--- src/rtl/bram_sp_arbiter_pkg.sv ---
// bram_sp_arbiter_pkg: shared types, widths and the round-robin pick function
package bram_sp_arbiter_pkg;
    typedef enum logic {CLEAR, ARB} state_t;
    localparam int ADDR_W = 11;
    localparam int BLOCK_W = 3;
    localparam int MAXREQ = 8;
    typedef struct packed {
        logic found;
        logic [2:0] idx;
    } pick_t;
    function automatic pick_t rr_pick(input logic [MAXREQ-1:0] valid, input logic [2:0] ptr, input int n);
        pick_t p;
        p = '0;
        for (int k = MAXREQ - 1; k >= 0; k--)
            if (k < n && valid[3'((int'(ptr) + k) % n)]) begin
                p.found = 1'b1;
                p.idx = 3'((int'(ptr) + k) % n);
            end
        return p;
    endfunction
endpackage

--- src/rtl/bram_sp_arbiter_rr_arbiter.sv ---
// rr_arbiter: combinational one-hot grant to the first valid requester at or above ptr
module rr_arbiter
    import bram_sp_arbiter_pkg::*;
#(
    parameter int NREQ = 2,
    parameter int PW = 1
) (
    input  logic [NREQ-1:0] valid,
    input  logic [PW-1:0]   ptr,
    output logic [NREQ-1:0] grant
);
    pick_t p;
    always_comb begin
        p = rr_pick(MAXREQ'(valid), 3'(ptr), NREQ);
        grant = p.found ? NREQ'(1) << p.idx : '0;
    end
endmodule

--- src/rtl/bram_sp_arbiter.sv ---
// bram_sp_arbiter: round-robin single-port BRAM sharing with post-reset clear; BRAM_SP_ARBITER_STATS_EN adds stall_count
module bram_sp_arbiter
    import bram_sp_arbiter_pkg::*;
#(
    parameter int NREQ = 2,
    parameter int WIDTH = 8,
    parameter int READ_LATENCY = 1,
    parameter int CLEAR_ON_RESET = 1,
    parameter int CLEAR_DEPTH = 2048,
    parameter int CLEAR_BLOCK = 0
) (
    input  logic                     clk,
    input  logic                     reset,
    input  logic [NREQ-1:0]          req_valid,
    output logic [NREQ-1:0]          req_ready,
    input  logic [NREQ-1:0]          req_write,
    input  logic [BLOCK_W*NREQ-1:0]  req_block,
    input  logic [ADDR_W*NREQ-1:0]   req_addr,
    input  logic [WIDTH*NREQ-1:0]    req_wdata,
    output logic [NREQ-1:0]          rsp_valid,
    output logic [WIDTH-1:0]         rsp_rdata,
    output logic                     busy,
    output logic                     mem_enable,
    output logic                     mem_write,
    output logic [BLOCK_W-1:0]       mem_block,
    output logic [ADDR_W-1:0]        mem_addr,
    output logic [WIDTH-1:0]         mem_wdata,
    input  logic [WIDTH-1:0]         mem_rdata
`ifdef BRAM_SP_ARBITER_STATS_EN
    ,
    output logic [16*NREQ-1:0]       stall_count
`endif
);
    localparam int PW = NREQ > 1 ? $clog2(NREQ) : 1;
    localparam logic [ADDR_W:0] LAST = (ADDR_W + 1)'(CLEAR_DEPTH - 1);
    state_t state;
    logic [PW-1:0] ptr;
    logic [PW-1:0] g;
    logic [NREQ-1:0] grant;
    logic hs;
    logic [ADDR_W:0] cnt;
    logic [READ_LATENCY-1:0] tag_rd;
    logic [PW-1:0] tag_id [READ_LATENCY];
    logic [WIDTH-1:0] rdata_q;
    rr_arbiter #(.NREQ(NREQ), .PW(PW)) u_rr (
        .valid(req_valid),
        .ptr  (ptr),
        .grant(grant)
    );
    always_comb begin
        req_ready = (state == ARB && !reset) ? grant : '0;
        hs = |req_ready;
        g = '0;
        for (int i = 0; i < NREQ; i++) g = grant[i] ? PW'(i) : g;
        rsp_rdata = (|rsp_valid) ? mem_rdata : rdata_q;
    end
    always_ff @(posedge clk) begin
        if (reset) begin
            state <= CLEAR_ON_RESET != 0 ? CLEAR : ARB;
            busy <= CLEAR_ON_RESET != 0;
            ptr <= '0;
            cnt <= '0;
            mem_enable <= 1'b0;
            mem_write <= 1'b0;
            mem_block <= '0;
            mem_addr <= '0;
            mem_wdata <= '0;
            tag_rd <= '0;
            rsp_valid <= '0;
            rdata_q <= '0;
        end else begin
            for (int k = READ_LATENCY - 1; k > 0; k--) begin
                tag_rd[k] <= tag_rd[k-1];
                tag_id[k] <= tag_id[k-1];
            end
            tag_rd[0] <= hs && !req_write[g];
            tag_id[0] <= g;
            rsp_valid <= tag_rd[READ_LATENCY-1] ? NREQ'(1) << tag_id[READ_LATENCY-1] : '0;
            rdata_q <= rsp_rdata;
            if (state == CLEAR) begin
                mem_enable <= 1'b1;
                mem_write <= 1'b1;
                mem_block <= BLOCK_W'(CLEAR_BLOCK);
                mem_addr <= cnt[ADDR_W-1:0];
                mem_wdata <= '0;
                cnt <= cnt + 1'b1;
                state <= cnt == LAST ? ARB : CLEAR;
                busy <= cnt != LAST;
            end else begin
                mem_enable <= hs;
                mem_write <= hs && req_write[g];
                if (hs) begin
                    mem_block <= req_block[g*BLOCK_W +: BLOCK_W];
                    mem_addr <= req_addr[g*ADDR_W +: ADDR_W];
                    mem_wdata <= req_wdata[g*WIDTH +: WIDTH];
                    ptr <= int'(g) == NREQ - 1 ? '0 : g + 1'b1;
                end
            end
        end
    end
`ifdef BRAM_SP_ARBITER_STATS_EN
    for (genvar i = 0; i < NREQ; i++) begin : g_stall
        logic [15:0] sc;
        always_ff @(posedge clk) begin
            if (reset) sc <= '0;
            else if (state == ARB && req_valid[i] && !req_ready[i] && sc != 16'hFFFF) sc <= sc + 16'd1;
        end
        assign stall_count[i*16 +: 16] = sc;
    end
`endif
endmodule

--- config.mk ---
export PLATFORM = asap7
export DESIGN_NAME = bram_sp_arbiter
export DESIGN_NICKNAME = d
export VERILOG_FILES = /design/src/rtl/bram_sp_arbiter_pkg.sv /design/src/rtl/bram_sp_arbiter_rr_arbiter.sv /design/src/rtl/bram_sp_arbiter.sv
export SDC_FILE = /design/constraint.sdc
export NUM_CORES = 1
export LEC_CHECK = 0
export ABC_AREA = 0
export BUFFER_PORTS_ARGS = -buffer_cell BUFx2_ASAP7_75t_R
export CAP_MARGIN = 10
export CORE_MARGIN = 2
export CORE_UTILIZATION = 56
export CORNER = TC
export CTS_CLUSTER_DIAMETER = 20
export DETAILED_ROUTE_END_ITERATION = 7
export PLACE_DENSITY = 0.95
export SETUP_SLACK_MARGIN = 5.0
export SYNTH_ARGS = -nofsm -noshare
export SYNTH_HDL_FRONTEND = slang
export SYNTH_SLANG_ARGS = --single-unit
--- constraint.sdc ---
# times in ps, capacitances in fF
create_clock -name clk -period 345 [get_ports clk]
set_input_delay 51.75 -clock clk [delete_from_list [all_inputs] [get_ports clk]]
set_output_delay 51.75 -clock clk [all_outputs]
set_load 2 [all_outputs]
==> results of run 1 <==
-- worst reg2reg max path: cells and delay by family, from the launching register on --
| kind | cells | stage delay (ps) |
|---|---|---|
| AO/OA/AOI/OAI | 3 | 132 |
| buffers and inverters | 1 | 37 |
| flip-flops | 1 | 65 |
| AND/OR/NAND/NOR | 1 | 31 |
-- area by class of cell --
| class | count | area (µm²) |
|---|---|---|
| multi-input cells | 183 | 18.1 |
| fillers | 338 | 17.8 |
| flip-flops and latches | 51 | 14.9 |
| repair buffers | 101 | 7.49 |
| inverters | 39 | 1.71 |
| well taps | 58 | 1.69 |
| clock buffers | 6 | 0.802 |
| clock inverters | 2 | 0.146 |
-- metal layers --
layer	vias up	part of all wire	track usage	wire (µm)
M2	1482	0.33	0.142	293
M4	55	0.13	0.0375	110
M3	231	0.47	0.143	412
M1	1165	-	-	-
M6	0	0	0	0
M7	-	0	0	0
M5	0	0.069	0.0280	60
-- logic make-up (layout without fill, tap and decap cells) --
| group | count (synthesis) | count (layout) | share of synthesized area |
|---|---|---|---|
| AO/OA/AOI/OAI | 86 | 86 | 0.250 |
| XOR/XNOR | 4 | 4 | 0.0180 |
| buffers and inverters | 62 | 148 | 0.0960 |
| flip-flops | 51 | 51 | 0.408 |
| AND/OR/NAND/NOR | 93 | 93 | 0.228 |
-- cells in the mapped netlist --
library cell | n | area [µm²]
AND2x2 | 15 | 1.31
AND3x1 | 33 | 2.89
AND3x2 | 1 | 0.102
AND4x1 | 2 | 0.204
AO21x1 | 32 | 2.80
AO221x1 | 2 | 0.292
AO22x1 | 11 | 1.44
AO32x1 | 1 | 0.117
AOI21x1 | 1 | 0.117
BUFx2 | 19 | 1.39
BUFx3 | 3 | 0.262
BUFx6f | 1 | 0.146
DFFHQNx1 | 51 | 14.9
INVx1 | 39 | 1.71
NAND2x1 | 8 | 0.700
NOR2x1 | 16 | 1.40
OA211x2 | 5 | 0.583
OA21x2 | 23 | 2.35
OAI21x1 | 6 | 0.700
OAI22x1 | 5 | 0.729
OR2x2 | 6 | 0.525
OR3x1 | 5 | 0.437
OR4x1 | 5 | 0.510
OR5x1 | 2 | 0.233
XNOR2x1 | 1 | 0.175
XNOR2x2 | 3 | 0.481
-- sequential cells by signal, indices dropped and copies added, names as in the netlist --
register    count
rsp_valid       2
busy            1
ptr             1
mem_write       1
rdata_q         8
mem_wdata       8
tag_rd          1
mem_enable      1
mem_addr       11
tag_id          1
mem_block       3
state           1
cnt            12
-- stage by stage --
step                      utilization  cell area [µm²]  total power [mW]  hold slack, ps
after floorplan                     -             36.5             0.205            50.6
after global placement          0.700             43.8             0.217            52.8
after detailed placement        0.700             43.8             0.218            53.3
after CTS                       0.716             44.8             0.313            17.4
after global routing            0.716             44.8             0.319            15.5
final                           0.716             44.8             0.313            19.2
-- where the power goes --
| group | internal (mW) | switching, mW |
|---|---|---|
| logic | 0.0186 | 0.0144 |
| clock network | 0.0460 | 0.0568 |
| registers | 0.175 | 0.00209 |
| total | 0.240 | 0.0733 |
-- final timing paths --
| kind | from | end | cells past startpoint |
|---|---|---|---|
| worst max-delay path | state | req_ready[1] | 5 |
| worst min-delay path | reset | tag_id[0] | 2 |
| worst max register to register | state | mem_wdata[5] | 5 |
| worst min register to register | busy | busy | 1 |
-- timing repair --
item                       CTS  global route
setup buffers                0             0
setup endpoints to repair    0             1
resized for setup            0             1
==> impl_metrics.tcl, run 1 <==
set metrics [dict create \
    status "finished, final reports clean" \
    grt_max_degree 28 \
    io_buffer_count 94 \
    drc_errors 0 \
    final_common_cell "BUFx2" \
    ys_seq_area_frac 0.408 \
    fp.dieArea_um2 146 \
    slowest_stage "DFFHQNx1" \
    min_path_type "input port to register" \
    cp_slowest_stage_delay_ps 65 \
    nets 439 \
    clock_sinks 51 \
    cts_buffers 5 \
    die_w_um 12.1 \
    synth_seq_cells 51 \
    rows 29 \
    worst-path-buf-inv 3 \
    synth_cells 296 \
    syn2layout_area_growth_pct 22.9 \
    peakVddDrop_mv 2.73 \
    diodes 0 \
    slew_headroom 0.579 \
    worstSetupPathType "register to output pin" \
    routed_wl_um 875 \
    finClkSkew_ps 6.24 \
    gp_congestion 0.550 \
    start_kind "register" \
    crit_fanout 20 \
    clkLatencyLatePin_ps 58 \
    syn_area_per_cell_um2 0.123 \
    pre_cts_slack_ps 60.0 \
    cts_tree "built" \
    ios 95 \
    fp.dieH_um 12.1 \
    clk_pin_slew_worst_paths_ps 46 \
    instances_no_fill 440 \
    grt_pass1_wl_um 1390 \
    cp_data_required_time_ps 293 \
    grt_overflow_total 0 \
    syn_nets 354 \
    netlist_area_um2 36.5 \
    max_clock_freq_ghz 3.05 \
    root_buffer "BUFx2" \
    yosysWarnings 1 \
    fin_tns_setup_ps 0 \
    crit_chain "BUFx4f > NOR2x1 > BUFx3 > AND3x1 > BUFx2" \
    vias 2933 \
    clk_path_buf_depth 2 \
    drtIter0Drc 94 \
    fin_ws_ps 16.8 \
    hold_viol_final 0 \
    hold_buffers 0 \
    grt_pass1_vias 2811 \
    finalCritPeriodShare 0.951 \
    start_util 0.583 \
    place_inst 432 \
    htree_levels 2 \
    crit_family "buffers and inverters" \
    tightest_slew_ps 135 \
    arrival_ps 276 \
    setup_violations 0 \
    mostFrequentLayoutCells "99 x BUFx2, 51 x DFFHQNx1, 39 x INVx1" \
    r2r_slack_ps 69 \
    grt_util_all_layers 0.0717 \
    final_max_slew_viol_count 0 \
    ant_nets 0 \
    drive_above_1_share 0.424 \
    end_kind "output pin" \
    wl_per_cell_um 1.99 \
    maxCapViolations 0 \
    p_leak_nw 43.3 \
    coreArea_um2 62.6 \
    vias_per_cell 6.67 \
    drtPass1Iterations 3 \
    rsz0062_at_grt "false" \
    finalCriticalPeriod_ps 328 \
    ys_types 26 \
    dpl.hpwl_um 694 \
    power_density_nw_per_um2 6980 \
]
Power figures use the tool's default switching activity.
==> inputs of run 2 (changes only) <==
- clock period: 345 -> 400 ps (I/O delays scaled with it)
==> impl_metrics.tcl, run 2 (synthesized netlist as in run 1, its figures left out) <==
set metrics [dict create \
    dpl.hpwl_um 666 \
    nets 436 \
    ios 95 \
    hold_buffers 0 \
    utilization 0.712 \
    fill_cells 318 \
    power_density_nw_per_um2 6180 \
    setup_violations 0 \
    wl_m4_um 103 \
    clock_sinks 51 \
    end_kind "output pin" \
    top_register "cnt" \
    start_util 0.583 \
    finalCriticalPeriod_ps 343 \
    multi_input_area_um2 18.1 \
    grt_util_all_layers 0.0706 \
    vias_per_cell 6.56 \
    vias 2867 \
    reg_top3 "cnt x12, mem_addr x11" \
    fp.dieH_um 12.1 \
    instances_no_fill 437 \
    arrival_ps 283 \
    final_common_cell "BUFx2" \
    crit_family "flip-flops" \
    post_cts_resize_count 0 \
    maxCapViolations 0 \
    diodes 0 \
    ant_nets 0 \
    worst-path-buf-inv 2 \
    cts_buffers 5 \
    p_leak_nw 42.9 \
    hold_viol_final 0 \
    rows 29 \
    drive_above_1_share 0.420 \
    wl_per_cell_um 1.96 \
    crit_chain "NOR2x1 > BUFx3 > AND3x1 > BUFx2" \
    io_buffer_count 94 \
    highest_layer "M5" \
    drtIter0Drc 100 \
    wl_m2_um 292 \
    syn2layout_area_growth_pct 22.3 \
    min_path_type "input port to register" \
    fp.dieArea_um2 146 \
    status "finished, final reports clean" \
    regArea_um2 14.9 \
    clkLatencyLatePin_ps 59 \
    slew_headroom 0.460 \
    cp_data_required_time_ps 340 \
    crit_fanout 12 \
    rsz0062_at_grt "false" \
    root_buffer "BUFx2" \
    fin_tns_setup_ps 0 \
    grt_overflow_total 0 \
    final_max_slew_viol_count 0 \
    routed_wl_um 857 \
    grt_pass1_vias 2755 \
    htree_levels 2 \
    max_clock_freq_ghz 2.92 \
    drc_errors 0 \
    drtPass1Iterations 3 \
    largest_reg_flops 12 \
    die_w_um 12.1 \
    finalCritPeriodShare 0.857 \
    fin_ws_ps 57.1 \
    place_inst 429 \
    coreArea_um2 62.6 \
    cp_slowest_stage_delay_ps 97 \
    finClkSkew_ps 5.79 \
    gp_congestion 0.537 \
    routed-wl-m3_um 389 \
    cts_tree "built" \
    grt_pass1_wl_um 1370 \
    pre_cts_slack_ps 91.1 \
    tightest_slew_ps 173 \
    slowest_stage "DFFHQNx1" \
    peakVddDrop_mv 2.66 \
    grt_max_degree 30 \
    clk_path_buf_depth 2 \
    clk_pin_slew_worst_paths_ps 50 \
    start_kind "register" \
    mostFrequentLayoutCells "99 x BUFx2, 51 x DFFHQNx1, 39 x INVx1" \
    worstSetupPathType "register to output pin" \
    postCtsSetupRepairBufs 0 \
]
## run 2: cell count changes in the layout (fill, tap and decap cells not counted)
cell	previous run	this run
INVx3	2	0
BUFx3	6	4
INVx5	0	1
## run 2: report_power, final
part           switching (mW)  leakage, nW  internal (mW)
clock network          0.0513         1.32         0.0438
logic                  0.0121         30.3         0.0158
registers             0.00187         11.2          0.151
## run 2: routing by layer
metal	up-vias	track usage
M1	1160	-
M2	1431	0.140
M3	214	0.136
M4	62	0.0332
M5	0	0.0377
M6	0	0
M7	-	0
## run 2: metrics by stage
stage          cell area [µm²]  power [mW]  hold slack (ps)
2_1_floorplan             36.5       0.177             50.6
3_3_place_gp              43.6       0.187             52.6
3_5_place_dp              43.6       0.188             52.7
4_1_cts                   44.6       0.276             19.6
5_1_grt                   44.6       0.282             17.8
6_report                  44.6       0.276             20.5
## run 2: area by class of cell
type,count,share of cell area
clock buffer,7,0.0206
clock inverter,1,0.00229
inverter,39,0.0383
multi-input combinational,183,0.406
sequential,51,0.334
tap,58,0.0379
timing repair buffer,98,0.162
## run 2: worst paths after layout
path / from / end / slack (ps) / cells after the start
worst max-delay path: state / req_ready[1] / 57 / 4
worst min-delay path: req_write[0] / tag_rd / 20 / 3
worst max register to register: state / cnt[11] / 84 / 4
worst min register to register: busy / busy / 53 / 1
## run 2: worst reg2reg max path: stages, from the launching register on
cell and delay, ps:
DFFHQNx1 97, INVx1 84, OR5x1 77, OAI21x1 17, AND3x2 29
==> inputs of run 3 (changes only) <==
- CORE_MARGIN: 2 -> unset
==> impl_metrics.tcl, run 3 (synthesized netlist as in run 1, its figures left out) <==
set metrics [dict create \
    crit_family "flip-flops" \
    maxCapViolations 0 \
    grt_pass1_vias 2825 \
    hold_buffers 0 \
    htree_levels 2 \
    tightest_slew_ps 167 \
    postCtsSetupRepairBufs 0 \
    peakVddDrop_mv 2.23 \
    vias 2879 \
    cp_data_required_time_ps 340 \
    root_buffer "BUFx2" \
    grt_util_all_layers 0.0948 \
    status "finished, final reports clean" \
    final_common_cell "BUFx2" \
    wl_per_cell_um 1.72 \
    drtPass1Iterations 4 \
    drtIter0Drc 116 \
    arrival_ps 318 \
    placed_cell_area_um2 43.5 \
    rsz0062_at_grt "false" \
    internal_power_mw 0.206 \
    fin_tns_setup_ps 0 \
    critPathLaunch "state" \
    clkLatencyLatePin_ps 59 \
    pre_cts_slack_ps 87.0 \
    finClkSkew_ps 6.23 \
    finalCritPeriodShare 0.944 \
    r2r-start "state" \
    max_clock_freq_ghz 2.65 \
    utilization 0.710 \
    p_leak_nw 42.5 \
    syn2layout_area_growth_pct 21.8 \
    slew_headroom 0.478 \
    final_max_slew_viol_count 0 \
    swShare 0.238 \
    coreArea_um2 62.6 \
    place_inst 428 \
    top_register "cnt" \
    power_density_nw_per_um2 6090 \
    p_clk_frac 0.332 \
    crit_chain "NOR2x1 > OA211x2 > BUFx2" \
    grt_pass1_wl_um 1250 \
    cts_tree "built" \
    mostFrequentLayoutCells "99 x BUFx2, 51 x DFFHQNx1, 39 x INVx1" \
    clock_sinks 51 \
    p_total_mw 0.271 \
    nets 435 \
    pwr-share-seq 0.564 \
    end_kind "output pin" \
    min_path_type "input port to register" \
    hold_ws_ps 24.7 \
    combPwrFrac 0.104 \
    io_buffer_count 94 \
    dpl.hpwl_um 575 \
    finalCriticalPeriod_ps 378 \
    diodes 0 \
    crit_fanout 15 \
    grt_overflow_total 0 \
    routed_wl_um 752 \
    slowest_stage "DFFHQNx1" \
    p_switching_mw 0.0644 \
    hp-start "req_write[0]" \
    start_util 0.583 \
    reg_top3 "cnt x12, mem_addr x11" \
    drc_errors 0 \
    worst-path-buf-inv 1 \
    setup_violations 0 \
    r2r_slack_ps 81 \
    fp.dieArea_um2 101 \
    grt_max_degree 30 \
    cp_slowest_stage_delay_ps 96 \
    start_kind "register" \
    clk_pin_slew_worst_paths_ps 48 \
    drive_above_1_share 0.418 \
    final_area_um2 44.4 \
    cts_buffers 5 \
    die_w_um 10.1 \
    worstSetupPathType "register to output pin" \
    vias_per_cell 6.60 \
    instances_no_fill 436 \
    post_cts_resize_count 0 \
    ios 95 \
    fin_ws_ps 22.4 \
    hold_viol_final 0 \
    clk_path_buf_depth 2 \
    fp.dieH_um 10.1 \
    ant_nets 0 \
    rows 29 \
    largest_reg_flops 12 \
    gp_congestion 0.536 \
]
## run 3: cell count changes in the layout (fill, tap and decap cells not counted), sizes merged
cell / change
BUF: -2
INV: +1
## run 3: layout make-up
class	instances	area, µm²
fill	323	18.2
multi-input combinational	183	18.1
sequential	51	14.9
timing repair buffer	97	7.12
inverter	39	1.71
tap	58	1.69
clock buffer	6	0.802
clock inverter	2	0.146
## run 3: final timing paths
kind	to	cells after the start
worst max-delay path	req_ready[0]	3
worst min register to register	busy	1
worst min-delay path	tag_rd	3
worst max register to register	cnt[8]	4
## run 3: worst register-to-register path, stage by stage (launching register included)
cell and delay [ps]:
DFFHQNx1 96, INVx1 83, OR5x1 81, OAI21x1 19
AND3x1 27
## run 3: layer usage
metal	track usage	wire (µm)	vias to the layer above
M7	0	0	-
M6	0	0	0
M5	0.0325	38	0
M4	0.0414	93	57
M3	0.193	364	208
M2	0.195	256	1456
M1	-	-	1158
## run 3: power groups by stage
stage               clock network, mW  logic [mW]  registers, mW
floorplan                           0      0.0176          0.159
global placement                    0      0.0276          0.160
detailed placement                  0      0.0281          0.160
CTS                            0.0900      0.0281          0.153
global route                   0.0945      0.0295          0.153
finish                         0.0900      0.0281          0.153
